===== config.mk =====
export PLATFORM = asap7
export DESIGN_NAME = pkt_frame_tracker
export DESIGN_NICKNAME = d
export VERILOG_FILES = /design/src/rtl/pkt_frame_pkg.sv /design/src/rtl/pkt_chan_fsm.sv /design/src/rtl/pkt_frame_tracker.sv
export SDC_FILE = /design/constraint.sdc
export NUM_CORES = 1
export LEC_CHECK = 0
export BUFFER_PORTS_ARGS = -buffer_cell BUFx4_ASAP7_75t_R
export CORE_MARGIN = 1
export CORE_UTILIZATION = 40
export CORNER = TC
export CTS_CLUSTER_DIAMETER = 15
export DETAILED_ROUTE_END_ITERATION = 10
export PLACE_DENSITY = 0.68
export SLEW_MARGIN = 20
export SYNTH_ARGS = -nofsm -noshare
export SYNTH_HDL_FRONTEND = slang
export SYNTH_SLANG_ARGS = --single-unit

===== constraint.sdc =====
# times in ps, capacitances in fF
create_clock -name clk_i -period 930 [get_ports clk_i]
set_input_delay 139.5 -clock clk_i [delete_from_list [all_inputs] [get_ports clk_i]]
set_output_delay 139.5 -clock clk_i [all_outputs]
set_load 2 [all_outputs]

===== src/rtl/pkt_frame_pkg.sv =====
// rtl/pkt_frame_pkg.sv - shared types and constants for the packet frame tracker
// Contents: per-channel state enum, error code constants, per-channel response struct.
package pkt_frame_pkg;

    typedef enum logic [2:0] {
        ST_IDLE = 3'd0,
        ST_HEAD = 3'd1,
        ST_DATA = 3'd2,
        ST_TAIL = 3'd3,
        ST_DROP = 3'd4
    } state_e;

    localparam logic [2:0] ERR_NONE     = 3'd0;
    localparam logic [2:0] ERR_ORPHAN   = 3'd1;
    localparam logic [2:0] ERR_NESTED   = 3'd2;
    localparam logic [2:0] ERR_OVERLONG = 3'd3;
    localparam logic [2:0] ERR_BAD_CHAN = 3'd4;

    // Response length carries one bit beyond any supported LEN_W (<= 16) so
    // the top can see len+1 overflowing the output width and saturate it.
    localparam int RESP_LEN_W = 17;

    typedef struct packed {
        logic                  done;
        logic                  err;
        logic [2:0]            code;
        logic [RESP_LEN_W-1:0] len;
    } resp_t;

endpackage


===== src/rtl/pkt_chan_fsm.sv =====
// rtl/pkt_chan_fsm.sv - framing state and beat length of a single channel
// Ports:
//   clk_i, rst_i   clock, async active-high reset
//   en_i           a beat for this channel is accepted this cycle
//   head_i, tail_i beat framing flags
//   flush_i        synchronous clear to IDLE, len 0
//   resp_o         combinational response for the accepted beat
//   busy_o         channel is inside a packet (HEAD, DATA or DROP)
module pkt_chan_fsm
    import pkt_frame_pkg::*;
#(
    parameter int LEN_W   = 8,
    parameter int MAX_LEN = 200
) (
    input  logic  clk_i,
    input  logic  rst_i,
    input  logic  en_i,
    input  logic  head_i,
    input  logic  tail_i,
    input  logic  flush_i,
    output resp_t resp_o,
    output logic  busy_o
);

    localparam logic [LEN_W-1:0] MAX_LEN_V = LEN_W'(MAX_LEN);
    localparam logic [LEN_W-1:0] LEN_ONE   = LEN_W'(1);

    state_e           state_q, state_d;
    logic [LEN_W-1:0] len_q, len_d;

    always_ff @(posedge clk_i or posedge rst_i) begin
        if (rst_i) begin
            state_q <= ST_IDLE;
            len_q   <= '0;
        end else begin
            state_q <= state_d;
            len_q   <= len_d;
        end
    end

    always_comb begin
        state_d = state_q;
        len_d   = len_q;
        if (flush_i) begin
            state_d = ST_IDLE;
            len_d   = '0;
        end else if (en_i) begin
            case (state_q)
                ST_IDLE, ST_TAIL: begin
                    if (head_i) begin
                        state_d = tail_i ? ST_TAIL : ST_HEAD;
                        len_d   = LEN_ONE;
                    end
                end
                ST_HEAD, ST_DATA: begin
                    if (head_i) begin
                        // Nested head abandons the open packet and restarts.
                        state_d = tail_i ? ST_TAIL : ST_HEAD;
                        len_d   = LEN_ONE;
                    end else if (tail_i) begin
                        state_d = ST_TAIL;
                    end else if (len_q == MAX_LEN_V) begin
                        // len stays at MAX_LEN so it can never wrap.
                        state_d = ST_DROP;
                    end else begin
                        state_d = ST_DATA;
                        len_d   = len_q + LEN_ONE;
                    end
                end
                ST_DROP: begin
                    if (head_i) begin
                        state_d = tail_i ? ST_TAIL : ST_HEAD;
                        len_d   = LEN_ONE;
                    end else if (tail_i) begin
                        state_d = ST_IDLE;
                        len_d   = '0;
                    end
                end
                default: begin
                    state_d = ST_IDLE;
                    len_d   = '0;
                end
            endcase
        end
    end

    always_comb begin
        resp_o      = '0;
        resp_o.code = ERR_NONE;
        if (en_i && !flush_i) begin
            case (state_q)
                ST_IDLE, ST_TAIL: begin
                    if (head_i && tail_i) begin
                        resp_o.done = 1'b1;
                        resp_o.len  = RESP_LEN_W'(1);
                    end else if (!head_i) begin
                        resp_o.err  = 1'b1;
                        resp_o.code = ERR_ORPHAN;
                    end
                end
                ST_HEAD, ST_DATA: begin
                    if (head_i) begin
                        resp_o.err  = 1'b1;
                        resp_o.code = ERR_NESTED;
                        if (tail_i) begin
                            resp_o.done = 1'b1;
                            resp_o.len  = RESP_LEN_W'(1);
                        end
                    end else if (tail_i) begin
                        resp_o.done = 1'b1;
                        resp_o.len  = RESP_LEN_W'(len_q) + RESP_LEN_W'(1);
                    end else if (len_q == MAX_LEN_V) begin
                        resp_o.err  = 1'b1;
                        resp_o.code = ERR_OVERLONG;
                    end
                end
                ST_DROP: begin
                    if (head_i && tail_i) begin
                        resp_o.done = 1'b1;
                        resp_o.len  = RESP_LEN_W'(1);
                    end
                end
                default: resp_o = '0;
            endcase
        end
    end

    assign busy_o = (state_q == ST_HEAD) || (state_q == ST_DATA) || (state_q == ST_DROP);

endmodule


===== src/rtl/pkt_frame_tracker.sv =====
// rtl/pkt_frame_tracker.sv - multi-channel head/data/tail framing tracker
// Ports:
//   clk_i, rst_i            clock, async active-high reset
//   valid_i, head_i, tail_i beat and its framing flags
//   chan_i                  channel of the beat
//   flush_i                 synchronous clear of all channel state
//   pkt_done_o/chan/len     registered pulse for a cleanly closed packet
//   err_o/err_code/err_chan registered pulse for a framing error
//   busy_o                  per-channel in-packet flags
//   pkt_count_o/err_count_o saturating event counters
module pkt_frame_tracker
    import pkt_frame_pkg::*;
#(
    parameter int NUM_CH  = 4,
    parameter int CH_W    = 2,
    parameter int LEN_W   = 8,
    parameter int MAX_LEN = 200,
    parameter int CNT_W   = 16
) (
    input  logic              clk_i,
    input  logic              rst_i,
    input  logic              valid_i,
    input  logic              head_i,
    input  logic              tail_i,
    input  logic [CH_W-1:0]   chan_i,
    input  logic              flush_i,
    output logic              pkt_done_o,
    output logic [CH_W-1:0]   pkt_chan_o,
    output logic [LEN_W-1:0]  pkt_len_o,
    output logic              err_o,
    output logic [2:0]        err_code_o,
    output logic [CH_W-1:0]   err_chan_o,
    output logic [NUM_CH-1:0] busy_o,
    output logic [CNT_W-1:0]  pkt_count_o,
    output logic [CNT_W-1:0]  err_count_o
);

    logic [CH_W:0]     chan_ext;
    logic              bad_chan;
    logic [NUM_CH-1:0] en;
    resp_t             resp_all [NUM_CH];
    resp_t             sel;
    logic              len_ovf;

    logic              done_q, done_d;
    logic [CH_W-1:0]   pchan_q, pchan_d;
    logic [LEN_W-1:0]  plen_q, plen_d;
    logic              err_q, err_d;
    logic [2:0]        code_q, code_d;
    logic [CH_W-1:0]   echan_q, echan_d;
    logic [CNT_W-1:0]  pcnt_q, pcnt_d;
    logic [CNT_W-1:0]  ecnt_q, ecnt_d;

    // Extra bit keeps the range test meaningful when NUM_CH == 2**CH_W.
    assign chan_ext = {1'b0, chan_i};
    assign bad_chan = chan_ext >= (CH_W+1)'(NUM_CH);

    for (genvar i = 0; i < NUM_CH; i++) begin : g_ch
        assign en[i] = valid_i && !flush_i && (chan_i == CH_W'(i));

        pkt_chan_fsm #(
            .LEN_W   (LEN_W),
            .MAX_LEN (MAX_LEN)
        ) u_fsm (
            .clk_i   (clk_i),
            .rst_i   (rst_i),
            .en_i    (en[i]),
            .head_i  (head_i),
            .tail_i  (tail_i),
            .flush_i (flush_i),
            .resp_o  (resp_all[i]),
            .busy_o  (busy_o[i])
        );
    end

    always_comb begin
        sel = '0;
        for (int k = 0; k < NUM_CH; k++) begin
            if (en[k]) sel = resp_all[k];
        end
    end

    // A MAX_LEN+1 beat packet may not fit LEN_W; saturate instead of wrapping.
    assign len_ovf = |sel.len[RESP_LEN_W-1:LEN_W];

    always_comb begin
        done_d  = 1'b0;
        pchan_d = '0;
        plen_d  = '0;
        err_d   = 1'b0;
        code_d  = ERR_NONE;
        echan_d = '0;
        if (valid_i && !flush_i) begin
            if (bad_chan) begin
                err_d   = 1'b1;
                code_d  = ERR_BAD_CHAN;
                echan_d = chan_i;
            end else begin
                if (sel.done) begin
                    done_d  = 1'b1;
                    pchan_d = chan_i;
                    plen_d  = len_ovf ? '1 : sel.len[LEN_W-1:0];
                end
                if (sel.err) begin
                    err_d   = 1'b1;
                    code_d  = sel.code;
                    echan_d = chan_i;
                end
            end
        end
    end

    assign pcnt_d = (done_d && (pcnt_q != '1)) ? pcnt_q + CNT_W'(1) : pcnt_q;
    assign ecnt_d = (err_d  && (ecnt_q != '1)) ? ecnt_q + CNT_W'(1) : ecnt_q;

    always_ff @(posedge clk_i or posedge rst_i) begin
        if (rst_i) begin
            done_q  <= 1'b0;
            pchan_q <= '0;
            plen_q  <= '0;
            err_q   <= 1'b0;
            code_q  <= ERR_NONE;
            echan_q <= '0;
            pcnt_q  <= '0;
            ecnt_q  <= '0;
        end else begin
            done_q  <= done_d;
            pchan_q <= pchan_d;
            plen_q  <= plen_d;
            err_q   <= err_d;
            code_q  <= code_d;
            echan_q <= echan_d;
            pcnt_q  <= pcnt_d;
            ecnt_q  <= ecnt_d;
        end
    end

    assign pkt_done_o  = done_q;
    assign pkt_chan_o  = pchan_q;
    assign pkt_len_o   = plen_q;
    assign err_o       = err_q;
    assign err_code_o  = code_q;
    assign err_chan_o  = echan_q;
    assign pkt_count_o = pcnt_q;
    assign err_count_o = ecnt_q;

endmodule

* Yosys cells after proc, flatten, opt, wreduce, memory -nomap -nowiden
Cells that the tools add are included.
Widths: inputs -> output; s select.
** Cells by class
- Reduce and logical (&&, ||, !) cells :: 51
- Mux-type cells :: 116
- $lt $le $gt $ge :: 1
- Equality and inequality tests :: 41
- Add/sub/neg operators :: 10
** Operator list (number)
- $mux 8 :: 27
- $mux 22 :: 8
- $pmux 17 s2 :: 4
- $pmux 8 s3 :: 4
- $mux 21 :: 4
- $mux 3 :: 26
- $mux 17 :: 4
- $ne 4x4->1 const B :: 12
- $mux 4 :: 10
- $add 8x1->9 const B :: 4
- $pmux 3 s3 :: 4
- $add 16x1->16 const B :: 2
- $add 8x1->8 const B :: 4
- $eq 8x8->1 const B :: 4
- $ne 16x16->1 const B :: 2
- $pmux 4 s2 :: 4
- $eq 3x2->1 const B :: 8
- $reduce_and 5->1 :: 4
- $reduce_or 2->1 :: 8
- $mux 2 :: 7
- $eq 3x1->1 const B :: 4
- $eq 3x3->1 const B :: 4
- $logic_and 1x1->1 :: 12
- $logic_not 3->1 :: 4
- other kinds (13) :: 45
** Storage, ports and cells
- Word-level logic and storage cells :: 235
- Register bits after elaboration :: 93
- Input port bits :: 8

* Longest topological paths before layout
Gate-level depths: netlist (run 1).
- Depth after elaboration :: 15
- Mapped depth :: 11
- Depth with buffers taken out :: 8

* Cells and area by module
Synthesis (run 1) repeated with hierarchy kept, for this count alone.
** Unflattened totals
- Cells, all modules :: 812
- Area, all modules :: 102.920 um2
** By module, submodules not included
- pkt_chan_fsm :: seq. area each 4.170 um2, cells each 134, times used 4, area each 15.688 um2
- pkt_frame_tracker :: seq. area each 18.575 um2, cells each 276, times used 1, area each 40.168 um2

* Least setup slack after synthesis (run 1)
Ideal clock, no wire load.
- Path type :: input to register
- Start point :: input flush_i
- End point :: register pcnt_q[9], in the netlist pkt_count_o[9]
- Arrival time :: 401.8 ps
- Stages :: 11
- Slack :: 501.4 ps
- Path buffers :: 3
- Cell sequence :: BUFx4f -> INVx2 -> AND4x2 -> AO32x1 -> BUFx3 -> AOI21x1 -> INVx3 -> OAI21x1 -> BUFx6f -> OR4x2 -> XNOR2x1
** On the way
- Cells in the longest elaborated chain, start to end :: 13
- Elaborated cells on any way between the ends :: 22
** Ends and longest elaborated chain
- from (decl) :: line pkt_frame_tracker.sv:26 : input logic flush_i,
- $logic_not 1->1 (*) :: line pkt_chan_fsm.sv:90, pkt_frame_tracker.sv:59, pkt_frame_tracker.sv:93
- $logic_and 1x1->1 :: line pkt_frame_tracker.sv:59, pkt_frame_tracker.sv:93
- $logic_and 1x1->1 :: line pkt_frame_tracker.sv:59 : assign en[i] = valid_i && !flush_i && (chan_i == CH_W'(i));
- $logic_and 1x1->1 :: line pkt_chan_fsm.sv:90 : if (en_i && !flush_i) begin
- $mux 22 :: line pkt_chan_fsm.sv:90
- $mux 22 (4 in a row) :: line pkt_frame_tracker.sv:79 : if (en[k]) sel = resp_all[k];
- $mux 1 :: line pkt_frame_tracker.sv:99 : if (sel.done) begin
- $mux 1 :: line pkt_frame_tracker.sv:94 : if (bad_chan) begin
- $mux 1 (*) :: line pkt_frame_tracker.sv:93 : if (valid_i && !flush_i) begin
- net done_d :: line pkt_frame_tracker.sv:45 : logic done_q, done_d;
- $logic_and 1x1->1 (*) :: line pkt_frame_tracker.sv:113 : assign pcnt_d = (done_d && (pcnt_q != '1)) ? pcnt_q + CNT_W'(1) : pcnt_q;
- to (signal assigned) :: line pkt_frame_tracker.sv:133 : pcnt_q <= pcnt_d;
- to (decl) :: line pkt_frame_tracker.sv:51 : logic [CNT_W-1:0] pcnt_q, pcnt_d;
Mark *: on every way through the listed nets, which the timed path passes. The rest lies on a longest branch.
A chain may end at the register's enable or synchronous reset.

* Worst setup path in the final report (run 1)
- Start point :: input flush_i
- End point :: register ecnt_q[6], in the netlist err_count_o[6]
** On the way
- Cells in the longest elaborated chain, start to end :: 13
- Elaborated cells on any way between the ends :: 22
** Ends and longest elaborated chain
- $logic_not 1->1 (*) :: line pkt_chan_fsm.sv:90, pkt_frame_tracker.sv:59, pkt_frame_tracker.sv:93
- $logic_and 1x1->1 :: line pkt_frame_tracker.sv:59, pkt_frame_tracker.sv:93
- $logic_and 1x1->1 :: line pkt_frame_tracker.sv:59
- $logic_and 1x1->1 :: line pkt_chan_fsm.sv:90
- $mux 22 :: line pkt_chan_fsm.sv:90
- $mux 22 (4 in a row) :: line pkt_frame_tracker.sv:79
- $mux 1 :: line pkt_frame_tracker.sv:104 : if (sel.err) begin
- $mux 1 :: line pkt_frame_tracker.sv:94
- $mux 1 (*) :: line pkt_frame_tracker.sv:93
- $logic_and 1x1->1 (*) :: line pkt_frame_tracker.sv:114 : assign ecnt_d = (err_d && (ecnt_q != '1)) ? ecnt_q + CNT_W'(1) : ecnt_q;
- to (signal assigned) :: line pkt_frame_tracker.sv:134 : ecnt_q <= ecnt_d;
- to (decl) :: line pkt_frame_tracker.sv:52 : logic [CNT_W-1:0] ecnt_q, ecnt_d;
Mark *: on every way between the ends. The rest lies on a longest branch, timed or not.

==> flow_metrics.env, run 1 <==
export IMPL_multiInputGateArea_um2=46.50
export IMPL_cts_clk_slew_worst_paths_ps=32
export IMPL_irDropWorstVdd_v=0.001029
export IMPL_crit_path_start_kind="input port"
export IMPL_grtUsageTotal=0.07822
export IMPL_die_h_um=16.96
export IMPL_ff2ff_setup_slack_ps=487
export IMPL_drtPass1Iterations=4
export IMPL_ctsHoldBuffers=0
export IMPL_critPathLaunch="flush_i"
export IMPL_ios=61
export IMPL_root_buffer="BUFx4"
export IMPL_route_m4_wl_um=156
export IMPL_num_antenna_cells=0
export IMPL_critPathTopFamily="simple AND/OR/NAND/NOR gates"
export IMPL_cp_arrival_ps=499
export IMPL_place_hpwl_um=1358
export IMPL_synth_cells=683
export IMPL_ant_nets=0
export IMPL_dr_first_iter_drc_count=169
export IMPL_min_period_over_period=0.4824
export IMPL_cts_sinks=92
export IMPL_endpoint_kind="flip-flop"
export IMPL_initial_core_util=0.4043
export IMPL_cts_buffers=9
export IMPL_ys_seq_area_frac=0.3898
export IMPL_die_x_um=16.96
export IMPL_synthFlopType="DFFASRHQNx1"
export IMPL_hold_start="pkt_count_o[14]"
export IMPL_p_leak_nw=81.56
export IMPL_die_area_um2=287.5
export IMPL_drive_gt1_frac=0.2880
export IMPL_nets=812
export IMPL_routed_wl_um=1836
export IMPL_clock_path_buffers=2
export IMPL_crit_path_top_delay_cell="OR3x1"
export IMPL_ys_types=42
export IMPL_grt_pass1_wl_um=2897
export IMPL_critical_path_class="input port to flip-flop"
export IMPL_fmax_mhz=2229
export IMPL_grt_max_degree=61
export IMPL_power_density_nw_per_um2=2554
export IMPL_setup_viol=0
export IMPL_remaining_drc_errors=0
export IMPL_finalSetupTns_ps=0
export IMPL_place_gp_congestion=0.5789
export IMPL_final_area_um2=101.9
export IMPL_maxSlewHeadroom=0.4054
export IMPL_finalMaxSlewViolations=0
export IMPL_syn_to_final_growth_pct=13.85
export IMPL_wl_m2_um=718
export IMPL_grt_overflow=0
export IMPL_postCtsSetupRepairBufs=0
export IMPL_core_um2=221.3
export IMPL_cap_violations=0
export IMPL_layout_common_cells="107 x INVx1, 92 x DFFASRHQNx1, 92 x TIEHIx1"
export IMPL_cts_resized=0
export IMPL_slowest_delay_ps=77
export IMPL_crit_path_max_fanout=20
export IMPL_fin_crit_ps=448.6
export IMPL_status="complete, no violations"
export IMPL_hold_viol=0
export IMPL_cts_tree="built"
export IMPL_cpMostUsedCell="AND3x1"
export IMPL_fill_cells=1175
export IMPL_yosys_warnings=1
export IMPL_synth_area_um2=89.48
export IMPL_critPathBufInv=2
export IMPL_synth_top_cell_by_area="DFFASRHQNx1"
export IMPL_regArea_um2=34.88
export IMPL_syn_avg_cell_area_um2=0.1310
export IMPL_postPlaceCellArea_um2=99.64
export IMPL_post_drt_wl_per_cell_um=1.998
export IMPL_final_common_cell="INVx1"
export IMPL_ys_top_cells_by_area="DFFASRHQNx1 39%, AO21x1 5.7%, INVx1 5.3%"
export IMPL_io_buffers=59
export IMPL_hold_path_class="flip-flop to flip-flop"
export IMPL_wl_m3_um=914
export IMPL_htree_num_levels=3
export IMPL_worstMarginPinSlew_ps=190.3
export IMPL_synth_top_cell_area_share=0.3898
export IMPL_via_count=6588
export IMPL_reg2reg_from="pkt_count_o[1]"
export IMPL_crit_required_ps=981
export IMPL_synth_seq_cells=92
export IMPL_rsz0062_at_grt="no"
export IMPL_finClkSkew_ps=6.137
export IMPL_path_cells="BUFx4, INVx2, AND4x2, AND3x1, AO32x1, OR3x1, AND3x1, XNOR2x2"
export IMPL_num_rows=55
export IMPL_grt_pass1_vias=5765
export IMPL_clk_latency_ps=69
export IMPL_viasPerCell=7.169
export IMPL_synthArstFlopShare=1.000
-- kinds of logic after synthesis --
group / synth area share
flops: 0.3898
compound gates: 0.2182
simple gates: 0.2270
buf+inv: 0.08962
other cells: 0.0009777
xor+xnor: 0.07447
-- layout make-up --
cell class                 count  share of cell area
clock buffer                  10            0.009732
clock inverter                 6             0.01217
inverter                     110             0.04795
multi-input combinational    438              0.4564
sequential                    92              0.3424
tap                          110             0.03149
tie                           93             0.03993
timing repair buffer          60             0.05997
-- metrics by stage --
stage / std cells / hold WS (ps) / power (mW) / worst slack [ps] / util
floorplan: 774 / 59.37 / 0.1724 / 501.4 / -
global placement: 903 / 64.66 / 0.1932 / 424.9 / 0.4502
detailed placement: 903 / 65.36 / 0.1942 / 418.3 / 0.4502
CTS: 919 / 63.87 / 0.2617 / 489.9 / 0.4603
global route: 919 / 66.79 / 0.2704 / 472.9 / 0.4603
finish: 919 / 64.00 / 0.2601 / 481.4 / 0.4603
-- synth_stat cells, types with 5 or more instances --
cell,instances
AND2x2,37
AND3x1,25
AND4x1,18
AO21x1,58
AO22x1,9
AO32x1,26
AOI21x1,10
BUFx2,35
DFFASRHQNx1,92
INVx1,108
NAND2x1,28
NOR2x1,22
OA211x2,5
OA21x2,26
OAI21x1,22
OR2x2,26
OR3x1,37
OR4x1,9
XNOR2x1,6
XNOR2x2,25
XOR2x2,10
-- per-layer routing --
layer / share of wire / GRT usage
M4: 0.085 / 0.01609
M3: 0.50 / 0.1550
M2: 0.39 / 0.1920
M6: 0 / 0
M5: 0.026 / 0.01952
M7: 0 / 0
-- report_power, final --
part | total [mW] | switching [mW] | internal, mW
sequential | 0.109 | 0.0159 | 0.0932
combinational | 0.0819 | 0.0384 | 0.0434
clock | 0.0690 | 0.0460 | 0.0231
-- flip-flops by register name, indices dropped and copies added, names as in the netlist --
| register | count |
|---|---|
| g_ch.u_fsm.len_q | 32 |
| err_count_o | 16 |
| pkt_count_o | 16 |
| g_ch.u_fsm.state_q | 12 |
| pkt_len_o | 8 |
| err_chan_o | 2 |
| err_code_o | 2 |
| pkt_chan_o | 2 |
| err_o | 1 |
| pkt_done_o | 1 |
-- final timing paths --
check	endpoint	cells after the start
max	err_count_o[6]	8
min	pkt_count_o[14]	1
max reg2reg	pkt_count_o[12]	7
min reg2reg	pkt_count_o[14]	1
max in group asynchronous	g_ch[1].u_fsm.state_q[1]	3
min in group asynchronous	err_count_o[8]	2
Power figures use the tool's default switching activity.
==> run 2, diff against run 1 <==
Settings changed: PLACE_DENSITY 0.68 to 0.7.
Clock period 930 ps to 370 ps, I/O delays scaled along.
==> flow_metrics.env, run 2 (synthesis results as in run 1) <==
export IMPL_status="complete, no violations"
export IMPL_cts_tree="built"
export IMPL_setup_slack_ps=9.603
export IMPL_ios=61
export IMPL_cp_arrival_ps=419
export IMPL_fin_crit_ps=360.4
export IMPL_place_hpwl_um=1470
export IMPL_regMostFlops="g_ch.u_fsm.len_q"
export IMPL_fill_cells=1162
export IMPL_setup_viol=0
export IMPL_worstMarginPinSlew_ps=126.0
export IMPL_nets=873
export IMPL_rsz0062_at_grt="no"
export IMPL_critPathTopFamily="simple AND/OR/NAND/NOR gates"
export IMPL_grt_overflow=0
export IMPL_place_gp_congestion=0.6048
export IMPL_grt_pass1_vias=6125
export IMPL_post_drt_wl_per_cell_um=1.952
export IMPL_layout_common_cells="107 x INVx1, 92 x DFFASRHQNx1, 92 x TIEHIx1"
export IMPL_cts_resized=0
export IMPL_num_rows=55
export IMPL_critPathBufInv=1
export IMPL_drtPass1Iterations=4
export IMPL_clk_latency_ps=70
export IMPL_via_count=6971
export IMPL_die_h_um=16.96
export IMPL_grt_busiest_layer="M2"
export IMPL_drive_gt1_frac=0.3379
export IMPL_path_cells="OR5x2, OR3x2, OR5x1, OR3x1, OAI21x1, BUFx6f, OR5x2, XNOR2x2"
export IMPL_multiInputGateArea_um2=46.50
export IMPL_finClkSkew_ps=5.971
export IMPL_dr_first_iter_drc_count=188
export IMPL_finalMaxSlewViolations=0
export IMPL_crit_path_start_kind="flip-flop"
export IMPL_hold_path_class="input port to asynchronous set/reset pin"
export IMPL_use_m2=0.1950
export IMPL_critical_path_class="flip-flop to flip-flop"
export IMPL_grt_m4_usage=0.01829
export IMPL_slowest_delay_ps=67
export IMPL_cts_clk_slew_worst_paths_ps=34
export IMPL_cts_sinks=92
export IMPL_remaining_drc_errors=0
export IMPL_endpoint_kind="flip-flop"
export IMPL_routed_wl_um=1913
export IMPL_maxSlewHeadroom=0.6062
export IMPL_p_leak_nw=92.76
export IMPL_syn_to_final_growth_pct=20.43
export IMPL_hold_viol=0
export IMPL_pre_cts_slack_ps=10.18
export IMPL_cpMostUsedCell="OR5x2"
export IMPL_irDropWorstVdd_v=0.002344
export IMPL_p_total_uw=688.3
export IMPL_final_util=0.4869
export IMPL_min_period_over_period=0.9740
export IMPL_largest_register_ffs=32
export IMPL_ant_nets=0
export IMPL_io_buffers=59
export IMPL_num_antenna_cells=0
export IMPL_final_common_cell="INVx1"
export IMPL_cts_buffers=9
export IMPL_fmax_mhz=2775
export IMPL_initial_core_util=0.4043
export IMPL_regArea_um2=34.88
export IMPL_power_density_nw_per_um2=6387
export IMPL_crit_path_top_delay_cell="DFFASRHQNx1"
export IMPL_clock_path_buffers=2
export IMPL_crit_path_max_fanout=13
export IMPL_crit_required_ps=428
export IMPL_grt_max_degree=70
export IMPL_grtUsageTotal=0.08169
export IMPL_die_x_um=16.96
export IMPL_die_area_um2=287.5
export IMPL_grt_pass1_wl_um=3028
export IMPL_htree_num_levels=3
export IMPL_core_um2=221.3
export IMPL_m3_usage=0.1611
export IMPL_viasPerCell=7.113
export IMPL_root_buffer="BUFx4"
export IMPL_cap_violations=0
## run 2: power by group
| group | switching (mW) | leakage [nW] | internal, mW |
|---|---|---|---|
| sequential | 0.0291 | 14.1 | 0.234 |
| clock | 0.127 | 2.28 | 0.0606 |
| combinational | 0.112 | 76.3 | 0.126 |
## run 2: worst reg2reg max path, stage by stage, from the launching register on
cell         delay [ps]
DFFASRHQNx1          67
OR5x2                63
OR3x2                39
OR5x1                50
OR3x1                36
OAI21x1              17
BUFx6f               27
OR5x2                28
XNOR2x2              22
## run 2: final cells by class
cell class                 instances  share of cell area
sequential                        92              0.3236
tie                               93             0.03775
timing repair buffer             121              0.1077
multi-input combinational        438              0.4315
clock inverter                     7             0.01583
clock buffer                       9            0.008524
inverter                         110             0.04533
tap                              110             0.02977
## run 2: metal layers
layer  up-vias  routed length [um]  share of wire
M7           -                   0              0
M6           0                   0              0
M5           0                  64          0.033
M4          64                 178          0.093
M3         432                 962           0.50
M2        3878                 708           0.37
M1        2597                   -              -
## run 2: final timing paths
check	start	to	slack, ps	depth (start not counted)
max	pkt_count_o[3]	pkt_count_o[4]	10	8
min	rst_i	err_chan_o[0]	18	3
max reg2reg	pkt_count_o[3]	pkt_count_o[4]	10	8
min reg2reg	pkt_count_o[14]	pkt_count_o[14]	63	1
max in group asynchronous	rst_i	g_ch[1].u_fsm.len_q[0]	245	4
min in group clk_i	chan_i[0]	err_chan_o[0]	36	3
## run 2: repair_timing
| action | 4_1_cts | 5_1_grt |
|---|---|---|
| setup endpoints to repair | 0 | 2 |
| endpoints found under the hold margin | 13 | 0 |
| setup buffers | 0 | 2 |
| hold buffers | 1 | 0 |
## run 2: through the flow
step | instance area, um2 | hold WS (ps) | instances | TNS (ps)
after floorplan | 93.46 | 59.37 | 774 | -156.7
after CTS | 107.6 | 16.93 | 978 | 0
after global placement | 104.9 | 63.76 | 961 | 0
final | 107.8 | 18.20 | 980 | 0
after detailed placement | 104.9 | 65.00 | 961 | 0
after global routing | 107.8 | 15.16 | 980 | 0
==> run 3, diff against run 2 <==
Settings changed: CELL_PAD_IN_SITES_DETAIL_PLACEMENT from default to 1, CELL_PAD_IN_SITES_GLOBAL_PLACEMENT from default to 1, PLACE_DENSITY 0.7 to 0.82.
==> flow_metrics.env, run 3 (synthesis results as in run 1) <==
export IMPL_setup_viol=0
export IMPL_ctsHoldBuffers=0
export IMPL_grt_pass1_vias=6473
export IMPL_largest_register_ffs=32
export IMPL_layout_common_cells="107 x INVx1, 92 x DFFASRHQNx1, 92 x TIEHIx1"
export IMPL_grt_pass1_wl_um=3250
export IMPL_dp_cells=962
export IMPL_cap_violations=0
export IMPL_setup_slack_ps=6.388
export IMPL_drive_gt1_frac=0.3417
export IMPL_post_drt_wl_per_cell_um=2.107
export IMPL_cts_sinks=92
export IMPL_grtUsageTotal=0.08730
export IMPL_die_h_um=16.96
export IMPL_num_antenna_cells=0
export IMPL_io_buffers=59
export IMPL_endpoint_kind="flip-flop"
export IMPL_die_area_um2=287.5
export IMPL_clk_latency_ps=69
export IMPL_crit_path_max_fanout=8
export IMPL_initial_core_util=0.4043
export IMPL_r2r_end="pkt_count_o[4]"
export IMPL_critPathTopFamily="compound AO/OA/AOI/OAI gates"
export IMPL_maxSlewHeadroom=0.4537
export IMPL_ios=61
export IMPL_dr_first_iter_drc_count=174
export IMPL_crit_path_top_delay_cell="DFFASRHQNx1"
export IMPL_grt_max_degree=47
export IMPL_finClkSkew_ps=6.519
export IMPL_cp_arrival_ps=414
export IMPL_grt_overflow=0
export IMPL_clock_path_buffers=2
export IMPL_drtPass1Iterations=4
export IMPL_via_count=7026
export IMPL_regMostFlops="g_ch.u_fsm.len_q"
export IMPL_cts_tree="built"
export IMPL_remaining_drc_errors=0
export IMPL_syn_to_final_growth_pct=20.32
export IMPL_fill_cells=1484
export IMPL_place_hpwl_um=1599
export IMPL_hold_path_class="input port to asynchronous set/reset pin"
export IMPL_crit_path_start_kind="flip-flop"
export IMPL_p_leak_nw=93.75
export IMPL_status="complete, no violations"
export IMPL_viasPerCell=7.133
export IMPL_place_gp_congestion=0.6010
export IMPL_r2r_cells=10
export IMPL_routed_wl_um=2075
export IMPL_final_common_cell="INVx1"
export IMPL_crit_required_ps=420
export IMPL_slowest_delay_ps=79
export IMPL_p_total_uw=691.4
export IMPL_irDropWorstVdd_v=0.003251
export IMPL_worstMarginPinSlew_ps=174.8
export IMPL_num_rows=55
export IMPL_fin_crit_ps=363.6
export IMPL_hold_viol=0
export IMPL_finalMaxSlewViolations=0
export IMPL_power_density_nw_per_um2=6422
export IMPL_fmax_mhz=2750
export IMPL_core_um2=221.3
export IMPL_path_cells="BUFx3, AND2x2, AOI22x1, AO32x1, AOI21x1, INVx3, OAI21x1, BUFx6f, OR5x2, XNOR2x2"
export IMPL_nets=878
export IMPL_die_x_um=16.96
export IMPL_holdWs_ps=17.07
export IMPL_root_buffer="BUFx4"
export IMPL_ff2ff_setup_slack_ps=6
export IMPL_cts_clk_slew_worst_paths_ps=32
export IMPL_htree_num_levels=3
export IMPL_critPathBufInv=3
export IMPL_min_period_over_period=0.9827
export IMPL_reg2reg_from="g_ch[1].u_fsm.state_q[1]"
export IMPL_cts_buffers=9
export IMPL_critical_path_class="flip-flop to flip-flop"
export IMPL_pre_cts_slack_ps=3.440
export IMPL_rsz0062_at_grt="yes"
export IMPL_finalNonFillerCells=985
export IMPL_ant_nets=0
==> run 3: power by group <==
part | internal (mW) | switching, mW | leakage (nW) | total [mW]
clock network | 0.0729 | 0.114 | 2.25 | 0.187
registers | 0.234 | 0.0247 | 14.1 | 0.259
logic | 0.127 | 0.118 | 77.4 | 0.245
==> run 3: how the worst max path moves through the flow <==
stage / start / endpoint / slack [ps] / cells past startpoint
floorplan: pkt_count_o[1] / pkt_count_o[8] / -23 / 8
global placement: pkt_count_o[3] / pkt_count_o[8] / 8 / 8
detailed placement: pkt_count_o[3] / pkt_count_o[2] / 3 / 8
CTS: pkt_count_o[3] / pkt_count_o[12] / 2 / 8
global route: pkt_count_o[0] / pkt_count_o[4] / -1 / 8
finish: g_ch[1].u_fsm.state_q[1] / pkt_count_o[4] / 6 / 10
==> run 3: worst register-to-register path, stage delays in order (launching register included) <==
cell and delay, ps:
DFFASRHQNx1 79, BUFx3 36, AND2x2 26, AOI22x1 16, AO32x1 30, AOI21x1 18, INVx3 14, OAI21x1 17
BUFx6f 25, OR5x2 55, XNOR2x2 31
==> run 3: routing by layer <==
layer,wire (um),global-route usage
M2,788,0.2030
M3,1067,0.1842
M4,177,0.01774
M5,43,0.01952
M6,0,0
M7,0,0
==> run 3: area by class of cell <==
cell class | count | area (um2) | area share
clock buffer | 11 | 1.298 | 0.01205
clock inverter | 5 | 0.7144 | 0.006636
inverter | 110 | 4.884 | 0.04537
multi-input combinational | 438 | 46.50 | 0.4319
sequential | 92 | 34.88 | 0.3239
tap | 110 | 3.208 | 0.02979
tie | 93 | 4.068 | 0.03778
timing repair buffer | 126 | 12.12 | 0.1125
==> run 3: per-stage QoR <==
stage	setup TNS, ps	util	cell area (um2)
6_report	0	0.4864	107.7
5_1_grt	-2.958	0.4864	107.7
4_1_cts	0	0.4834	107.0
3_5_place_dp	0	0.4743	105.0
3_3_place_gp	0	0.4743	105.0
2_1_floorplan	-156.7	-	93.46
==> run 3: repair_timing <==
| item | 4_1_cts | 5_1_grt |
|---|---|---|
| endpoints found under the hold margin | 0 | 0 |
| gates resized for setup | 0 | 2 |
| endpoints found under the setup margin | 0 | 13 |
| setup buffers | 0 | 6 |
